**src/rtl/call_ret_seq_pkg.sv**
```systemverilog
// ----------------------------------------------------------------------------
// call_ret_seq_pkg
// Shared definitions for the CALL/RET sequencer:
//   - AW_DEFAULT          : default address/data width
//   - STK_NOP..STK_PEEK   : 2-bit stack command opcodes driven on stk_rw
//   - state_e             : sequencer FSM state encoding
// ----------------------------------------------------------------------------
package call_ret_seq_pkg;

  localparam int AW_DEFAULT = 8;

  // Stack command opcodes
  localparam logic [1:0] STK_NOP  = 2'b00;
  localparam logic [1:0] STK_PUSH = 2'b01;
  localparam logic [1:0] STK_POP  = 2'b10;
  localparam logic [1:0] STK_PEEK = 2'b11;  // defined for the stack, never issued here

  typedef enum logic [2:0] {
    ST_IDLE = 3'd0,
    ST_PUSH = 3'd1,
    ST_POP  = 3'd2,
    ST_WAIT = 3'd3,
    ST_LOAD = 3'd4
  } state_e;

endpackage

```
**src/rtl/call_ret_seq_depth_cnt.sv**
```systemverilog
// ----------------------------------------------------------------------------
// stk_depth_cnt
// Tracks how many entries the external return stack currently holds,
// range 0..DEPTH.
//   clk      : clock
//   rst_n    : asynchronous active-low reset (depth -> 0)
//   inc_i    : one entry pushed this cycle
//   dec_i    : one entry popped this cycle
//   full_o   : depth == DEPTH
//   empty_o  : depth == 0
// ----------------------------------------------------------------------------
module stk_depth_cnt #(
  parameter int DEPTH = 16
) (
  input  logic clk,
  input  logic rst_n,
  input  logic inc_i,
  input  logic dec_i,
  output logic full_o,
  output logic empty_o
);

  localparam int CW = $clog2(DEPTH + 1);

  logic [CW-1:0] depth_q;
  logic [CW-1:0] depth_d;

  assign full_o  = (depth_q == CW'(DEPTH));
  assign empty_o = (depth_q == '0);

  // Saturate at both ends so a stray inc/dec can never wrap the count.
  always_comb begin
    depth_d = depth_q;
    if (inc_i && !dec_i && !full_o) begin
      depth_d = depth_q + CW'(1);
    end else if (dec_i && !inc_i && !empty_o) begin
      depth_d = depth_q - CW'(1);
    end
  end

  always_ff @(posedge clk or negedge rst_n) begin
    if (!rst_n) begin
      depth_q <= '0;
    end else begin
      depth_q <= depth_d;
    end
  end

endmodule

```
**src/rtl/call_ret_seq.sv**
```systemverilog
// ----------------------------------------------------------------------------
// call_ret_seq
// Sequences CALL and RET instructions against an external return-address
// stack. A CALL pushes pc_in+1 and loads target into the PC; a RET pops the
// stack, waits POP_LAT cycles for the read data and loads it into the PC.
// Stack overflow/underflow are reported on sticky flags instead of touching
// the stack or the PC.
//
// Ports
//   clk       in   clock
//   rst_n     in   asynchronous active-low reset
//   call_req  in   CALL request pulse (sampled only when idle)
//   ret_req   in   RET request pulse (sampled only when idle, CALL wins)
//   pc_in     in   current PC
//   target    in   CALL destination
//   stk_addr  in   stack read data (popped return address)
//   stk_rw    out  stack command (NOP/PUSH/POP)
//   stk_data  out  return address to push
//   pc_out    out  new PC value
//   pc_load   out  one-cycle PC load strobe
//   busy      out  sequencer not idle
//   done      out  one-cycle completion pulse (also for error completions)
//   ovf       out  sticky overflow flag
//   udf       out  sticky underflow flag
//   err_clr   in   synchronous clear of ovf/udf (a new error wins)
// ----------------------------------------------------------------------------
module call_ret_seq
  import call_ret_seq_pkg::*;
#(
  parameter int AW      = AW_DEFAULT,
  parameter int DEPTH   = 16,
  parameter int POP_LAT = 1
) (
  input  logic          clk,
  input  logic          rst_n,
  input  logic          call_req,
  input  logic          ret_req,
  input  logic [AW-1:0] pc_in,
  input  logic [AW-1:0] target,
  input  logic [AW-1:0] stk_addr,
  output logic [1:0]    stk_rw,
  output logic [AW-1:0] stk_data,
  output logic [AW-1:0] pc_out,
  output logic          pc_load,
  output logic          busy,
  output logic          done,
  output logic          ovf,
  output logic          udf,
  input  logic          err_clr
);

  // Wait counter only has to reach POP_LAT-1; keep it at least one bit wide.
  localparam int WCW        = (POP_LAT > 1) ? $clog2(POP_LAT) : 1;
  localparam int POP_LAT_M1 = (POP_LAT > 0) ? (POP_LAT - 1) : 0;

  state_e         state_q, state_d;
  logic [AW-1:0]  ret_addr_q, ret_addr_d;
  logic [AW-1:0]  pc_out_q, pc_out_d;
  logic [WCW-1:0] wait_cnt_q, wait_cnt_d;
  logic           err_done_q, err_done_d;
  logic           ovf_q, ovf_d;
  logic           udf_q, udf_d;

  logic           set_ovf;
  logic           set_udf;
  logic           push_inc;
  logic           pop_dec;
  logic           stk_full;
  logic           stk_empty;

  stk_depth_cnt #(
    .DEPTH (DEPTH)
  ) u_depth (
    .clk     (clk),
    .rst_n   (rst_n),
    .inc_i   (push_inc),
    .dec_i   (pop_dec),
    .full_o  (stk_full),
    .empty_o (stk_empty)
  );

  // --------------------------------------------------------------------------
  // Next-state logic
  // --------------------------------------------------------------------------
  always_comb begin
    state_d    = state_q;
    ret_addr_d = ret_addr_q;
    pc_out_d   = pc_out_q;
    wait_cnt_d = wait_cnt_q;
    err_done_d = 1'b0;
    set_ovf    = 1'b0;
    set_udf    = 1'b0;
    push_inc   = 1'b0;
    pop_dec    = 1'b0;

    case (state_q)
      ST_IDLE: begin
        // CALL has priority; a simultaneous RET is simply dropped.
        if (call_req) begin
          if (stk_full) begin
            set_ovf    = 1'b1;
            err_done_d = 1'b1;
          end else begin
            ret_addr_d = pc_in + AW'(1);  // wraps naturally at 2^AW
            pc_out_d   = target;          // latched now, strobed in LOAD
            state_d    = ST_PUSH;
          end
        end else if (ret_req) begin
          if (stk_empty) begin
            set_udf    = 1'b1;
            err_done_d = 1'b1;
          end else begin
            state_d = ST_POP;
          end
        end
      end

      ST_PUSH: begin
        push_inc = 1'b1;
        state_d  = ST_LOAD;
      end

      ST_POP: begin
        pop_dec    = 1'b1;
        wait_cnt_d = '0;
        if (POP_LAT == 0) begin
          // Zero-latency stack: read data is already valid alongside the pop.
          pc_out_d = stk_addr;
          state_d  = ST_LOAD;
        end else begin
          state_d = ST_WAIT;
        end
      end

      ST_WAIT: begin
        // Read data is valid in the last wait cycle; capture it on the way out.
        if (wait_cnt_q == WCW'(POP_LAT_M1)) begin
          pc_out_d = stk_addr;
          state_d  = ST_LOAD;
        end else begin
          wait_cnt_d = wait_cnt_q + WCW'(1);
        end
      end

      ST_LOAD: begin
        state_d = ST_IDLE;
      end

      default: begin
        state_d = ST_IDLE;
      end
    endcase
  end

  // A new error in the same cycle beats the clear.
  always_comb begin
    ovf_d = set_ovf | (ovf_q & ~err_clr);
    udf_d = set_udf | (udf_q & ~err_clr);
  end

  // --------------------------------------------------------------------------
  // State registers
  // --------------------------------------------------------------------------
  always_ff @(posedge clk or negedge rst_n) begin
    if (!rst_n) begin
      state_q    <= ST_IDLE;
      ret_addr_q <= '0;
      pc_out_q   <= '0;
      wait_cnt_q <= '0;
      err_done_q <= 1'b0;
      ovf_q      <= 1'b0;
      udf_q      <= 1'b0;
    end else begin
      state_q    <= state_d;
      ret_addr_q <= ret_addr_d;
      pc_out_q   <= pc_out_d;
      wait_cnt_q <= wait_cnt_d;
      err_done_q <= err_done_d;
      ovf_q      <= ovf_d;
      udf_q      <= udf_d;
    end
  end

  // --------------------------------------------------------------------------
  // Outputs (decoded from registered state, so reset clears them at once)
  // --------------------------------------------------------------------------
  always_comb begin
    stk_rw = STK_NOP;
    case (state_q)
      ST_PUSH: stk_rw = STK_PUSH;
      ST_POP:  stk_rw = STK_POP;
      default: stk_rw = STK_NOP;
    endcase
  end

  assign stk_data = ret_addr_q;
  assign pc_out   = pc_out_q;
  assign pc_load  = (state_q == ST_LOAD);
  assign busy     = (state_q != ST_IDLE);
  // Error completions stay in IDLE and pulse done from a dedicated register.
  assign done     = (state_q == ST_LOAD) | err_done_q;
  assign ovf      = ovf_q;
  assign udf      = udf_q;

endmodule

```
**config.mk**
```make
export PLATFORM = asap7
export DESIGN_NAME = call_ret_seq
export DESIGN_NICKNAME = d
export VERILOG_FILES = /design/src/rtl/call_ret_seq_pkg.sv /design/src/rtl/call_ret_seq_depth_cnt.sv /design/src/rtl/call_ret_seq.sv
export SDC_FILE = /design/constraint.sdc
export NUM_CORES = 1
export LEC_CHECK = 0
export CAP_MARGIN = 40
export CORE_ASPECT_RATIO = 1.1
export CORE_MARGIN = 1.5
export CORE_UTILIZATION = 57
export CORNER = BC
export CTS_CLUSTER_SIZE = 14
export DETAILED_ROUTE_END_ITERATION = 12
export DONT_BUFFER_PORTS = 1
export GPL_TIMING_DRIVEN = 0
export HOLD_SLACK_MARGIN = 8.0
export PLACE_DENSITY = 0.78
export SYNTH_ARGS = -nofsm -noshare
export SYNTH_HDL_FRONTEND = slang
export SYNTH_HIERARCHICAL = 1
export SYNTH_MINIMUM_KEEP_SIZE = 0
export SYNTH_SLANG_ARGS = --single-unit
```
**constraint.sdc**
```tcl
# times in ps, capacitances in fF
create_clock -name clk -period 235 [get_ports clk]
set_input_delay 70.5 -clock clk [delete_from_list [all_inputs] [get_ports clk]]
set_output_delay 70.5 -clock clk [all_outputs]
set_load 10 [all_outputs]
```
# After elaboration in Yosys (flattened, before gate mapping)
# Index checks and enable logic that the tools add are counted.
# Widths: inputs -> output; s select.
word_totals:
  regBits: 28
  input_bits: 29
  out_inout_bits: 23
  word_cells: 73
classes:
  add_sub_neg: 4
  n_eq_ne: 11
  mux: 26
  bitwise_logic: 7
  reduce_logical: 17
op_table:
  columns: ["cell", "n"]
  rows:
  - ["$mux 8", 3]
  - ["$pmux 8 s2", 1]
  - ["$mux 3", 5]
  - ["$mux 1", 12]
  - ["$pmux 3 s4", 1]
  - ["$mux 5", 2]
  - ["$ne 3x3->1 const B", 3]
  - ["$add 8x1->8 const B", 1]
  - ["$reduce_and 4->1", 2]
  - ["$eq 3x2->1 const B", 2]
  - ["$ne 2x2->1 const B", 3]
  - ["$reduce_bool 2->1", 3]
  - ["$add 5x1->5 const B", 1]
  - ["$eq 5x5->1 const B", 1]
  - ["$logic_not 5->1", 1]
  - ["$sub 5x1->5 const B", 1]
  - ["$logic_and 1x1->1", 4]
  - ["$logic_not 1->1", 4]
  - ["$pmux 2 s2", 1]
  - ["$eq 3x1->1 const B", 1]
  - ["$eq 3x3->1 const B", 1]
  - ["$logic_not 3->1", 1]
  - ["$or 1x1->1", 3]
  - ["$reduce_and 3->1", 1]
  - ["5 further kinds", 7]

# Depth between registers and ports, before layout
# Gate-level depths: netlist of run 1.
depth:
  word_depth: 7
  ltp_mapped: 9

# Cells and area by module
# Netlist of run 1, hierarchy kept.
modules_own_cells:
  columns: ["mod", "n_inst", "cells_each", "area_per_inst_um2", "seq_area_each_um2"]
  rows:
  - ["call_ret_seq", 1, 146, 22.162, 8.340]
  - ["stk_depth_cnt", 1, 40, 5.613, 1.895]

# Worst setup path after synthesis of run 1
# OpenSTA, ideal clock, no wires.
synth_timing:
  path_type: "flip-flop to output port"
  startpoint: "reg state_q[2]"
  endpoint: "out done"
  t_arrival_ps: 166.5
  required_ps: 164.5
  setup_slack_ps: -2.0
  stages_incl_launch_ff: 4
  path_buffers: 0
  cell_sequence: "DFFASRHQNx1 > INVx1 > AND3x1 > OR2x2"
synth_between:
  elab_chain_cells: 2
synth_rtl:
  columns: ["element", "line_no", "text"]
  rows:
  - ["from (decl)", "call_ret_seq.sv:56", "state_e state_q, state_d;"]
  - ["from (signal assigned)", "call_ret_seq.sv:174", "state_q <= state_d;"]
  - ["$eq 3x3->1", null, null]
  - ["net pc_load", "call_ret_seq.sv:44", "output logic pc_load,"]
  - ["$or 1x1->1", "call_ret_seq.sv:201", "assign done = (state_q == ST_LOAD) | err_done_q;"]
  - ["to (decl)", "call_ret_seq.sv:46", "output logic done,"]
# The timed path passes the listed nets, and every way through them passes these cells.

# Worst setup path after layout of run 1
layout_timing:
  startpoint: "reg state_q[0]"
  endpoint: "out stk_rw[1]"
layout_between:
  elab_chain_cells: 2
  word_cells_on_any_way: 3
layout_rtl:
  columns: ["element", "line_no", "text"]
  rows:
  - ["$eq 3x2->1 / $eq 3x1->1 (equally long branches)", "call_ret_seq.sv:189", "case (state_q)"]
  - ["$pmux 2 s2 (*)", "call_ret_seq.sv:189", null]
  - ["to (decl)", "call_ret_seq.sv:41", "output logic [1:0] stk_rw,"]
# Mark *: on every way between the ends. The rest lies on a longest branch, timed or not.

==> metrics.txt, run 1 <==
run status=completed; path class of the lowest-slack min-delay path=in2async; cell count after placement=approximately 260; # H-tree levels=1; register-to-register setup slack=between 7 and 8 ps; share of synthesized cell area in and, or, nand and nor gates=between 20% and 30%; num ports=52; via count of the first global-routing pass=around 1.7k; crit-path leading delay family=buffers and inverters; required arrival time at the worst endpoint=~160 ps; fraction of final layout cells with drive strength greater than 1=37.4%; Post-Syn Instances=between 150 and 200; count of unique library cells instantiated by Yosys=34; Bufs and invs on worst path=4; root buf cell=BUFx2_ASAP7_75t_R; crit path setup slack, layout=around 0.96 ps; setup violation total in the final timing report=0; endpoint arrival time on the critical path=between 150 and 200 ps; standard-cell rows=26; Final Hold Vio Count=0; length in cells of the worst reg-to-reg path=7; RSZ-0062 raised after global routing=yes; sequential standard cell area=10.2 sq um; synthesis-to-layout area growth=15.9%; fraction of synthesized cell area taken by the top area cell type=between 30 and 40%; endpoint of the worst-slack reg-to-reg timing path=pc_out[5]; DP Wirelength=432 um; Placer Congestion=about 0.54; cell-internal power=670 uW; global-route wire length before repair=roughly 840 um; largest net degree at the start of global routing=28; beginning of the worst register-to-register path=u_depth/depth_q[0]; critical path's slowest cell=DFFASRHQNx1_ASAP7_75t_R; post-route clock skew=~4.5 ps; drt first pass iters=2; aggregate global-route resource usage=6.54%; Pins Over Slew Limit=0; DR WL/cell=just under 2 um; headroom to the max-slew limit=76.5%; largest fanout of any net on the critical path=3; CP max stage delay=48 ps; clk sink count=27; Max Root-Sink Buffers=2; Critical Path Sink Type=output pin; Initial Utilization=between 50% and 60%; part of the Yosys area used for sequential elements=roughly 37%; synthesis warning total=33; net load switching power=645 uW; CP Class=reg2out; total die area=roughly 100 sq um; leakage power summed over all cells=around 0.016 uW; Final Net Count=roughly 260; clock insertion delay at the later pin of the skew report=approximately 38 ps; detail-routed via count per cell=~6.7; cell taking the most area after synthesis=DFFASRHQNx1_ASAP7_75t_R; total via count after detailed routing=between 1.5k and 2k; sequential power share=about 25%; dominant cells by area after synthesis=DFFASRHQNx1_ASAP7_75t_R 37%, OA31x2_ASAP7_75t_R 17%, INVx1_ASAP7_75t_R 4.9%; Logic pwr share=about 70%; post-synthesis cell area=approximately 28 sq um; number of buffers created by CTS=3; fraction of power consumed by the clock network=~5.6%; upper clock frequency limit=4270 MHz; CTS tree=built; sequence of cells on the critical path=BUFx3 -> INVx3 -> OR3x1 -> INVx1 -> BUFx6f; post-synthesis share of cell area spent on full adders, half adders and majority gates=0%; clock transition at the registers of the reported paths=around 34 ps; power density of the placed cells=a little over 40000 nW/um^2; post-route non-filler standard cell count=approximately 280; flip-flop and latch count after synthesis=27; standard cell core area=roughly 47 sq um; dominant combinational cell family by area after synthesis=compound AO/OA/AOI/OAI gates; switching share of power=49.1%; area of combinational cells with multiple inputs=~15 sq um; VDD IR-drop max=roughly 0.0079 V; Port Buffers=0; FILL cells=~240; number of nets still failing antenna checks after routing=0; Critical Path Source Type=register; Synth Area per Inst=between 0.1 and 0.15 sq um; number of maximum-capacitance constraint violations=0; n_diodes=0; final worst path period share=99.6%; DRC violations left=0; worst slew pin tran=~75 ps; share of the core filled with cells in the final layout=between 60 and 70%; Detailed Route WL=approximately 550 um; Worst Setup Slack post-DPL=-11.1 ps; complex-gate fraction of the synthesized area=between 20% and 30%; total congestion overflow after global routing=0; 1st-iter DRT viols=34; width of the die=approximately 9.7 um; xor and xnor fraction of the mapped netlist area=4.67%; clock period minus worst slack=234 ps; Die Y-Extent=between 10 and 15 um
==> state kept, by name, indices dropped and copies added (netlist names) <==
| name | count |
|---|---|
| pc_out | 8 |
| stk_data | 8 |
| u_depth/depth_q | 5 |
| state_q | 3 |
| err_done_q | 1 |
| ovf | 1 |
| udf | 1 |
==> cell type report <==
cell class	count	area share [%]
Sequential cell	27	31.8
Tie cell	27	3.67
Buffer	14	4.71
Timing Repair Buffer	12	3.26
Clock buffer	4	0.906
Inverter	33	4.85
Tap cell	52	4.71
Multi-Input combinational cell	110	46.1
==> power groups by stage <==
| stage | registers (uW) | clock network (uW) | logic, uW |
|---|---|---|---|
| after floorplan | 335 | 0 | 778 |
| after global placement | 339 | 0 | 816 |
| after detailed placement | 342 | 0 | 825 |
| after CTS | 332 | 74.5 | 878 |
| after global routing | 335 | 77.8 | 935 |
| final | 330 | 74.0 | 910 |
==> kinds of logic after synthesis <==
group,count (synthesis)
and+or+nand+nor,58
buffers and inverters,47
xor gates and xnor gates,8
AOI/OAI and AO/OA,44
other,2
DFF,27
==> worst max-delay path by stage <==
| stage | from | endpoint | slack, ps | depth (start not counted) |
|---|---|---|---|---|
| after global routing | state_q[0] | stk_rw[1] | -5 | 5 |
| after detailed placement | state_q[2] | u_depth/depth_q[1] | -11 | 8 |
| after global placement | state_q[2] | u_depth/depth_q[1] | -11 | 8 |
| after floorplan | state_q[2] | u_depth/depth_q[1] | 2 | 8 |
| final | state_q[0] | stk_rw[1] | 1 | 5 |
| after CTS | state_q[2] | busy | -0.5 | 4 |
==> Yosys cell counts <==
cell                      n
NOR2x1_ASAP7_75t_R        1
AND2x4_ASAP7_75t_R        2
AND4x2_ASAP7_75t_R        1
BUFx6f_ASAP7_75t_R        1
AND2x2_ASAP7_75t_R        4
AOI211x1_ASAP7_75t_R      1
AO21x1_ASAP7_75t_R        2
AND4x1_ASAP7_75t_R       11
XOR2x2_ASAP7_75t_R        3
OA211x2_ASAP7_75t_R       2
OA21x2_ASAP7_75t_R        2
OR4x1_ASAP7_75t_R        12
TIEHIx1_ASAP7_75t_R       2
INVx1_ASAP7_75t_R        31
AO32x1_ASAP7_75t_R        1
XNOR2x2_ASAP7_75t_R       4
OR2x2_ASAP7_75t_R         5
AO31x2_ASAP7_75t_R        2
OAI21x1_ASAP7_75t_R       3
AOI21x1_ASAP7_75t_R       8
INVx2_ASAP7_75t_R         1
AND5x1_ASAP7_75t_R        1
AND3x1_ASAP7_75t_R       10
INVx4_ASAP7_75t_R         1
AND3x4_ASAP7_75t_R        1
BUFx12f_ASAP7_75t_R       1
NAND2x1_ASAP7_75t_R       5
XOR2x1_ASAP7_75t_R        1
BUFx3_ASAP7_75t_R         4
BUFx2_ASAP7_75t_R         8
OA31x2_ASAP7_75t_R       22
OA22x2_ASAP7_75t_R        1
OR3x1_ASAP7_75t_R         5
DFFASRHQNx1_ASAP7_75t_R  27
==> routing by layer <==
metal	vias to the layer above	wire (um)	GRT usage, %
M7	-	0	0
M6	0	0	0
M5	0	24	2.43
M4	23	73	3.46
M3	123	267	13.0
M2	1008	181	13.1
M1	702	-	-
==> cell usage in the layout, fill, tap and decap left out, types with 2 or more instances in the layout <==
cell type,count
DFFASRHQNx1_ASAP7_75t_R,27
OR4x1_ASAP7_75t_R,12
TIEHIx1_ASAP7_75t_R,27
AND3x1_ASAP7_75t_R,8
BUFx3_ASAP7_75t_R,18
AOI21x1_ASAP7_75t_R,8
OR3x1_ASAP7_75t_R,5
OR2x2_ASAP7_75t_R,4
XOR2x2_ASAP7_75t_R,3
AND2x2_ASAP7_75t_R,4
OA211x2_ASAP7_75t_R,2
NAND2x1_ASAP7_75t_R,5
BUFx6f_ASAP7_75t_R,3
XNOR2x2_ASAP7_75t_R,4
AO21x1_ASAP7_75t_R,2
INVx2_ASAP7_75t_R,2
OAI21x1_ASAP7_75t_R,3
AND2x4_ASAP7_75t_R,2
AO31x2_ASAP7_75t_R,2
BUFx2_ASAP7_75t_R,8
AND4x1_ASAP7_75t_R,11
OA31x2_ASAP7_75t_R,22
INVx1_ASAP7_75t_R,29
OA21x2_ASAP7_75t_R,2
AND3x4_ASAP7_75t_R,2
==> per-stage QoR <==
| stage | hold WS, ps | power, uW | TNS (ps) | instance area (sq um) |
|---|---|---|---|---|
| detailed placement | 40.0 | 1170 | -19.9 | 30.4 |
| global route | 8.32 | 1350 | -5.52 | 32.2 |
| floorplan | 38.1 | 1110 | 0 | 28.9 |
| global placement | 39.9 | 1160 | -18.3 | 30.4 |
| CTS | 10.2 | 1280 | -0.478 | 31.6 |
| finish | 9.19 | 1310 | 0 | 32.2 |
==> what timing repair did <==
action	4_1_cts	5_1_grt
hold buffers	0	0
pin swaps	1	2
gates resized for setup	13	2
setup buffers	6	6
setup endpoints to repair	6	4
Note: power is estimated with default switching activity, not from simulation.
==> run 2, diff against run 1 <==
ABC_AREA = 1   (was default)
RECOVER_POWER = 50   (was default)
==> run 2 against run 1 <==
Effect of this change:
- area after synthesis shrank 0.47%
- final cell count rose by 10%
- synthesized cell count up 17%
- critical path depth is 2 lower
- clock power hardly changed
- clock-buffer cell count is the same
- setup slack got worse by 0.34 ps
- critical endpoint is now pc_load
- largest power group unchanged
==> metrics.txt, run 2 <==
run status=completed (unchanged); global-route wire length before repair=771 um (was 837 um); Final Power=1380 uW (was 1310 uW); RSZ-0062 raised after global routing=yes (unchanged); post-route non-filler standard cell count=307 (was 279); post-synthesis cell area=27.6 sq um (was 27.8 sq um); Synth Area per Inst=0.127 sq um (was 0.149 sq um); net load switching power=751 uW (was 645 uW); required arrival time at the worst endpoint=165 ps (about the same); CTS tree=built (unchanged); CP max stage delay=61 ps (was 48 ps); number of buffers created by CTS=3 (unchanged); via count of the first global-routing pass=1693 (was 1734); largest fanout of any net on the critical path=4 (was 3); most frequent standard cell in the layout excluding fill and tap cells=INVx1_ASAP7_75t_R (unchanged); share of the core filled with cells in the final layout=68.0% (was 69.0%); standard cell core area=46.2 sq um (was 46.6 sq um); Placer Congestion=0.521 (was 0.539); Final Hold Vio Count=0 (unchanged); DR WL/cell=1.62 um (was 1.96 um); detail-routed via count per cell=5.75 (was 6.65); post-route M2 wirelength=189 um (was 181 um); headroom to the max-slew limit=75.5% (was 76.5%); VDD IR-drop max=0.00692 V (was 0.00791 V); total die area=99.3 sq um (was 99.6 sq um); leading register cell type out of synthesis=DFFASRHQNx1_ASAP7_75t_R (unchanged); standard-cell rows=26 (unchanged); path class of the lowest-slack min-delay path=in2async (unchanged); top library cells by usage in the layout, fill and taps aside=43 x INVx1_ASAP7_75t_R, 29 x NAND2x1_ASAP7_75t_R, 27 x DFFASRHQNx1_ASAP7_75t_R, 27 x TIEHIx1_ASAP7_75t_R, 20 x NOR2x1_ASAP7_75t_R (was 29 x INVx1_ASAP7_75t_R, 27 x DFFASRHQNx1_ASAP7_75t_R, 27 x TIEHIx1_ASAP7_75t_R); clock transition at the registers of the reported paths=32 ps (was 34 ps); Die Y-Extent=10.3 um (about the same); setup TNS=0 ps (unchanged); part of the Yosys area used for sequential elements=37.0% (was 36.9%); endpoint arrival time on the critical path=164 ps (about the same); DRC violations left=0 (unchanged); dominant cells by area after synthesis=DFFASRHQNx1_ASAP7_75t_R 37%, NAND2x1_ASAP7_75t_R 9.5%, AOI21x1_ASAP7_75t_R 7.2% (was DFFASRHQNx1_ASAP7_75t_R 37%, OA31x2_ASAP7_75t_R 17%, INVx1_ASAP7_75t_R 4.9%); M3 wire length=220 um (was 267 um); root buf cell=BUFx2_ASAP7_75t_R (unchanged); Critical Path Source Type=register (unchanged); leakage power summed over all cells=0.0165 uW (was 0.0160 uW); Max Root-Sink Buffers=2 (unchanged); aggregate global-route resource usage=6.04% (was 6.54%); fraction of power consumed by the clock network=5.4% (was 5.6%); Final Net Count=285 (was 257); most instantiated library cell after synthesis=INVx1_ASAP7_75t_R (unchanged); DP Wirelength=389 um (was 432 um); M4 GRT Util=2.74% (was 3.46%); Critical Path Sink Type=output pin (unchanged); critical path's slowest cell=DFFASRHQNx1_ASAP7_75t_R (unchanged); n_diodes=0 (unchanged); global-route M3 utilization=10.9% (was 13.0%); 1st-iter DRT viols=31 (was 34); flip-flop and latch count after synthesis=27 (unchanged); clock insertion delay at the later pin of the skew report=38 ps (about the same); cell-internal power=630 uW (was 670 uW); drt first pass iters=4 (was 2); cell count after placement=294 (was 263); fraction of synthesized cell area taken by the top area cell type=37.0% (was 36.9%); power density of the placed cells=43900 nW/um^2 (was 40900 nW/um^2); count of unique library cells instantiated by Yosys=29 (was 34); synthesis-to-layout area growth=13.8% (was 15.9%); cell taking the most area after synthesis=DFFASRHQNx1_ASAP7_75t_R (unchanged); num ports=52 (unchanged); leading cell types by count after synthesis=45 x INVx1_ASAP7_75t_R, 30 x NAND2x1_ASAP7_75t_R, 27 x DFFASRHQNx1_ASAP7_75t_R (was 31 x INVx1_ASAP7_75t_R, 27 x DFFASRHQNx1_ASAP7_75t_R, 22 x OA31x2_ASAP7_75t_R); post-route clock skew=3.33 ps (was 4.53 ps); final worst path period share=99.7% (was 99.6%); switching share of power=54.4% (was 49.1%); number of nets still failing antenna checks after routing=0 (unchanged); sequence of cells on the critical path=BUFx3 -> NAND2x2 -> NOR2x1 (was BUFx3 -> INVx3 -> OR3x1 -> INVx1 -> BUFx6f); width of the die=9.64 um (was 9.66 um); length in cells of the worst reg-to-reg path=11 (was 7); CP Class=reg2out (unchanged); share of flip-flops with an asynchronous set or reset=100% (unchanged); # H-tree levels=1 (unchanged); upper clock frequency limit=4270 MHz (about the same); total congestion overflow after global routing=0 (unchanged); Logic pwr share=69.9% (was 69.2%); Detailed Route WL=498 um (was 547 um); largest net degree at the start of global routing=28 (unchanged); sequential power share=24.7% (was 25.1%); Port Buffers=0 (unchanged); M4 WL=53 um (was 73 um); global-route track usage on M2=13.1% (about the same); Initial Utilization=59.8% (was 59.6%); setup violation total in the final timing report=0 (unchanged); Pins Over Slew Limit=0 (unchanged); total via count after detailed routing=1764 (was 1856); synthesis warning total=33 (unchanged); Post-Syn Instances=217 (was 186); worst slew pin tran=78.5 ps (was 75.2 ps); clock period minus worst slack=234 ps (about the same); number of maximum-capacitance constraint violations=0 (unchanged); most crowded layer after global routing=M2 (unchanged); fraction of final layout cells with drive strength greater than 1=20.8% (was 37.4%); clk sink count=27 (unchanged)
-- run 2: cell types whose count changed after synthesis, sizes merged, moves of 6 or more --
cell   change
OR4       -11
NAND2     +26
NOR2      +21
AND4      -12
OAI21     +13
BUF        -6
OA31      -22
INV       +13
AOI21      +9
-- run 2: worst paths after layout --
path	slack, ps	from	to
setup / recovery	0.6	state_q[1]	pc_load
hold / removal	10	rst_n	u_depth/depth_q[2]
setup reg to reg	4	state_q[0]	u_depth/depth_q[4]
hold reg to reg	39	stk_data[3]	stk_data[3]
max in group asynchronous	194	rst_n	state_q[1]
min in group clk	22	err_clr	ovf
-- run 2: metal layers --
metal	vias to the layer above	part of all wire, %
M5	0	7.0
M3	102	44
M7	-	0
M4	27	11
M2	931	38
M1	704	-
M6	0	0
-- run 2: power groups by stage --
| stage | combinational, uW | clock (uW) | sequential (uW) |
|---|---|---|---|
| finish | 965 | 74.3 | 341 |
| global route | 1000 | 79.9 | 346 |
| CTS | 950 | 76.6 | 341 |
| detailed placement | 923 | 0 | 349 |
| global placement | 916 | 0 | 348 |
| floorplan | 872 | 0 | 343 |
-- run 2: final cells by class --
cell class              instances  area, sq um
fillers                       272         14.8
multi-input cells             134         14.3
flip-flops and latches         27         10.2
inverters                      46         2.08
well taps                      52         1.52
tie cells                      27         1.18
plain buffers                   8         1.12
repair buffers                  9        0.744
clock buffers                   4        0.292
-- run 2: cell families (layout without fill, tap and decap cells) --
kind of cell,after synthesis,count (layout),share of synthesized area (%)
and+or+nand+nor,83,83,28.1
buffers and inverters,54,67,11.3
AOI/OAI and AO/OA,40,40,16.9
DFF,27,27,37.0
xor gates and xnor gates,10,10,5.85
other,2,27,0.316
adders and majority gates,1,1,0.475
-- run 2: timing repair --
| item | CTS | global route |
|---|---|---|
| hold buffers | 0 | 3 |
| pin swaps | 0 | 3 |
| gates resized for setup | 4 | 3 |
| endpoints found under the setup margin | 6 | 3 |
| hold endpoints to repair | 0 | 8 |
| setup buffers | 4 | 2 |
-- run 2: critical path, delay by kind of cell, from the launching register on --
kind | cells | cell delay (ps)
DFF | 1 | 61
and+or+nand+nor | 2 | 40
buffers and inverters | 1 | 22
-- run 2: per-stage QoR --
step / setup slack (ps) / hold slack [ps] / area, sq um
after detailed placement: -6.85 / 38.1 / 30.3
final: 0.622 / 10.0 / 31.4
after CTS: -1.66 / 9.21 / 31.0
after global routing: -5.54 / 8.49 / 31.4
after floorplan: 5.53 / 36.9 / 28.7
after global placement: -6.26 / 37.9 / 30.3
==> run 3, diff against run 2 <==
CORE_UTILIZATION = 56   (was 57)
PLACE_DENSITY = 0.77   (was 0.78)
SYNTH_HIERARCHICAL = default   (was 1)
SYNTH_MINIMUM_KEEP_SIZE = default   (was 0)
==> run 3 against run 2 <==
Effect of this change:
- register-to-register slack better by 8 ps
- combinational power down 10%
- sequential power up 1%
- die area down 5.4%
- core utilization down 0.38 points
- area after synthesis down 9.3%
- critical endpoint is now done
- power down 7.0%
- global-route usage down 0.15 points
- largest cell class unchanged
- critical path depth down 1
- synthesized cell count down 9.7%
==> metrics.txt, run 3 <==
DRC violations left=0 (unchanged); Critical Path Sink Type=output pin (unchanged); number of nets still failing antenna checks after routing=0 (unchanged); cell count after placement=272 (was 294); post-route M2 wirelength=165 um (was 189 um); path class of the lowest-slack min-delay path=in2async (unchanged); clock transition at the registers of the reported paths=33 ps (was 32 ps); RSZ-0062 raised after global routing=no (was yes); Detailed Route WL=454 um (was 498 um); DP Wirelength=355 um (was 389 um); CP Class=reg2out (unchanged); n_diodes=0 (unchanged); post-synthesis cell area=25.1 sq um (was 27.6 sq um); sequence of cells on the critical path=AND2x2 -> AO21x2 (was BUFx3 -> NAND2x2 -> NOR2x1); Port Buffers=0 (unchanged); endpoint arrival time on the critical path=159 ps (was 164 ps); Bufs and invs on worst path=0 (was 1); standard cell core area=42.6 sq um (was 46.2 sq um); M3 wire length=202 um (was 220 um); drt first pass iters=4 (unchanged); crit-path leading delay family=flip-flops (unchanged); flip-flop and latch count after synthesis=27 (unchanged); headroom to the max-slew limit=77.8% (was 75.5%); DR WL/cell=1.59 um (was 1.62 um); Placer Congestion=0.544 (was 0.521); worst slew pin tran=71.1 ps (was 78.5 ps); width of the die=9.38 um (was 9.64 um); CP max stage delay=62 ps (was 61 ps); 1st-iter DRT viols=28 (was 31); power density of the placed cells=44500 nW/um^2 (was 43900 nW/um^2); part of the Yosys area used for sequential elements=40.8% (was 37.0%); clk sink count=27 (unchanged); cell taking the most area after synthesis=DFFASRHQNx1_ASAP7_75t_R (unchanged); run status=completed (unchanged); number of maximum-capacitance constraint violations=0 (unchanged); Post-Syn Instances=196 (was 217); clock period minus worst slack=229 ps (was 234 ps); Final Hold Vio Count=0 (unchanged); Initial Utilization=58.8% (was 59.8%); Max Root-Sink Buffers=2 (unchanged); clock insertion delay at the later pin of the skew report=37 ps (was 38 ps); upper clock frequency limit=4360 MHz (was 4270 MHz); largest fanout of any net on the critical path=5 (was 4); most frequent standard cell in the layout excluding fill and tap cells=INVx1_ASAP7_75t_R (unchanged); share of flip-flops with an asynchronous set or reset=100% (unchanged); leakage power summed over all cells=0.0138 uW (was 0.0165 uW); M4 WL=50 um (was 53 um); Die Y-Extent=10.0 um (was 10.3 um); required arrival time at the worst endpoint=165 ps (about the same); CTS tree=built (unchanged); final worst path period share=97.6% (was 99.7%); # H-tree levels=1 (unchanged); critical path's slowest cell=DFFASRHQNx1_ASAP7_75t_R (unchanged); Final Net Count=265 (was 285); largest net degree at the start of global routing=28 (unchanged); Synth Area per Inst=0.128 sq um (was 0.127 sq um); top library cells by usage in the layout, fill and taps aside=46 x INVx1_ASAP7_75t_R, 28 x NOR2x1_ASAP7_75t_R, 27 x DFFASRHQNx1_ASAP7_75t_R, 27 x TIEHIx1_ASAP7_75t_R, 11 x AO21x1_ASAP7_75t_R (was 43 x INVx1_ASAP7_75t_R, 29 x NAND2x1_ASAP7_75t_R, 27 x DFFASRHQNx1_ASAP7_75t_R, 27 x TIEHIx1_ASAP7_75t_R, 20 x NOR2x1_ASAP7_75t_R); synthesis warning total=1 (was 33); leading cell types by count after synthesis=48 x INVx1_ASAP7_75t_R, 29 x NOR2x1_ASAP7_75t_R, 27 x DFFASRHQNx1_ASAP7_75t_R (was 45 x INVx1_ASAP7_75t_R, 30 x NAND2x1_ASAP7_75t_R, 27 x DFFASRHQNx1_ASAP7_75t_R); total die area=94.0 sq um (was 99.3 sq um); leading register cell type out of synthesis=DFFASRHQNx1_ASAP7_75t_R (unchanged); total via count after detailed routing=1666 (was 1764); CP Launch Point=state_q[1] (unchanged); count of unique library cells instantiated by Yosys=25 (was 29); setup violation total in the final timing report=0 (unchanged); dominant cells by area after synthesis=DFFASRHQNx1_ASAP7_75t_R 41%, NOR2x1_ASAP7_75t_R 10%, INVx1_ASAP7_75t_R 8.4% (was DFFASRHQNx1_ASAP7_75t_R 37%, NAND2x1_ASAP7_75t_R 9.5%, AOI21x1_ASAP7_75t_R 7.2%); fraction of synthesized cell area taken by the top area cell type=40.8% (was 37.0%); detail-routed via count per cell=5.85 (was 5.75); Critical Path Source Type=register (unchanged); synthesis-to-layout area growth=15.0% (was 13.8%); most instantiated library cell after synthesis=INVx1_ASAP7_75t_R (unchanged); post-route clock skew=3.64 ps (was 3.33 ps); VDD IR-drop max=0.00655 V (was 0.00692 V); Final Power=1280 uW (was 1380 uW); aggregate global-route resource usage=5.89% (was 6.04%); global-route wire length before repair=714 um (was 771 um); num ports=52 (unchanged); root buf cell=BUFx2_ASAP7_75t_R (unchanged); Pins Over Slew Limit=0 (unchanged); total congestion overflow after global routing=0 (unchanged); number of buffers created by CTS=3 (unchanged); fraction of final layout cells with drive strength greater than 1=24.3% (was 20.8%); via count of the first global-routing pass=1565 (was 1693); beginning of the worst register-to-register path=u_depth.depth_q[2] (was state_q[0]); standard-cell rows=25 (was 26); post-route non-filler standard cell count=285 (was 307)
## run 3: changes by cell type in the layout (fill, tap and decap cells not counted), moves of 3 or more
cell / before / now
AOI21x1_ASAP7_75t_R: 17 / 10
NAND2x2_ASAP7_75t_R: 2 / 5
BUFx6f_ASAP7_75t_R: 3 / 0
BUFx4f_ASAP7_75t_R: 3 / 0
AO221x1_ASAP7_75t_R: 0 / 8
NAND2x1_ASAP7_75t_R: 29 / 6
INVx1_ASAP7_75t_R: 43 / 46
AO21x1_ASAP7_75t_R: 4 / 11
AND3x1_ASAP7_75t_R: 12 / 5
OA21x2_ASAP7_75t_R: 0 / 4
OAI21x1_ASAP7_75t_R: 16 / 7
NOR2x1_ASAP7_75t_R: 20 / 28
## run 3: path summary, 6_finish.rpt
kind / depth (start not counted) / endpoint / slack, ps
max: 2 / done / 6
max in group asynchronous: 1 / stk_data[3] / 190
min: 0 / pc_out[1] / 12
min in group clk: 1 / pc_out[1] / 33
min reg2reg: 2 / state_q[2] / 50
max reg2reg: 9 / u_depth.depth_q[4] / 13
## run 3: layout make-up
type,instances,area [sq um]
Inverter,52,2.39
Timing Repair Buffer,9,0.744
Multi-Input combinational cell,112,12.2
Clock buffer,4,0.292
Tie cell,27,1.18
Buffer,4,0.306
Sequential cell,27,10.2
Fill cell,247,13.8
Tap cell,50,1.46
## run 3: cells by family after synthesis
family	synth area share (%)
other cells	0.174
xor+xnor	3.84
compound gates	19.0
buf+inv	10.6
simple gates	25.6
flops	40.8
## run 3: what timing repair did
| item | in CTS | in global routing |
|---|---|---|
| setup buffers | 2 | 5 |
| hold buffers | 0 | 2 |
| setup endpoints to repair | 7 | 8 |
| pin swaps | 0 | 4 |
| gates resized for setup | 4 | 2 |
| gates cloned | 0 | 0 |
| hold endpoints to repair | 0 | 13 |
## run 3: power breakdown
part | internal (uW) | total (uW) | switching (uW)
combinational | 282 | 865 | 582
clock | 23.0 | 74.2 | 51.2
sequential | 280 | 345 | 64.5
## run 3: layer usage
metal	part of all wire [%]	track usage, %	up-vias
M7	0	0	-
M6	0	0	0
M5	7.7	3.04	0
M4	11	2.25	30
M3	44	11.2	108
M2	36	12.4	879
M1	-	-	649
## run 3: through the flow
| step | hold slack (ps) | util, % | cell area [sq um] | setup slack [ps] | setup TNS, ps |
|---|---|---|---|---|---|
| 2_1_floorplan | 45.6 | - | 26.2 | 13.8 | 0 |
| 3_3_place_gp | 46.7 | 64.9 | 27.7 | -2.32 | -5.94 |
| 3_5_place_dp | 48.1 | 64.9 | 27.7 | -2.96 | -8.28 |
| 4_1_cts | 9.86 | 66.2 | 28.2 | 0.0375 | 0 |
| 5_1_grt | 9.33 | 67.6 | 28.8 | 0.468 | 0 |
| 6_report | 11.9 | 67.6 | 28.8 | 5.66 | 0 |
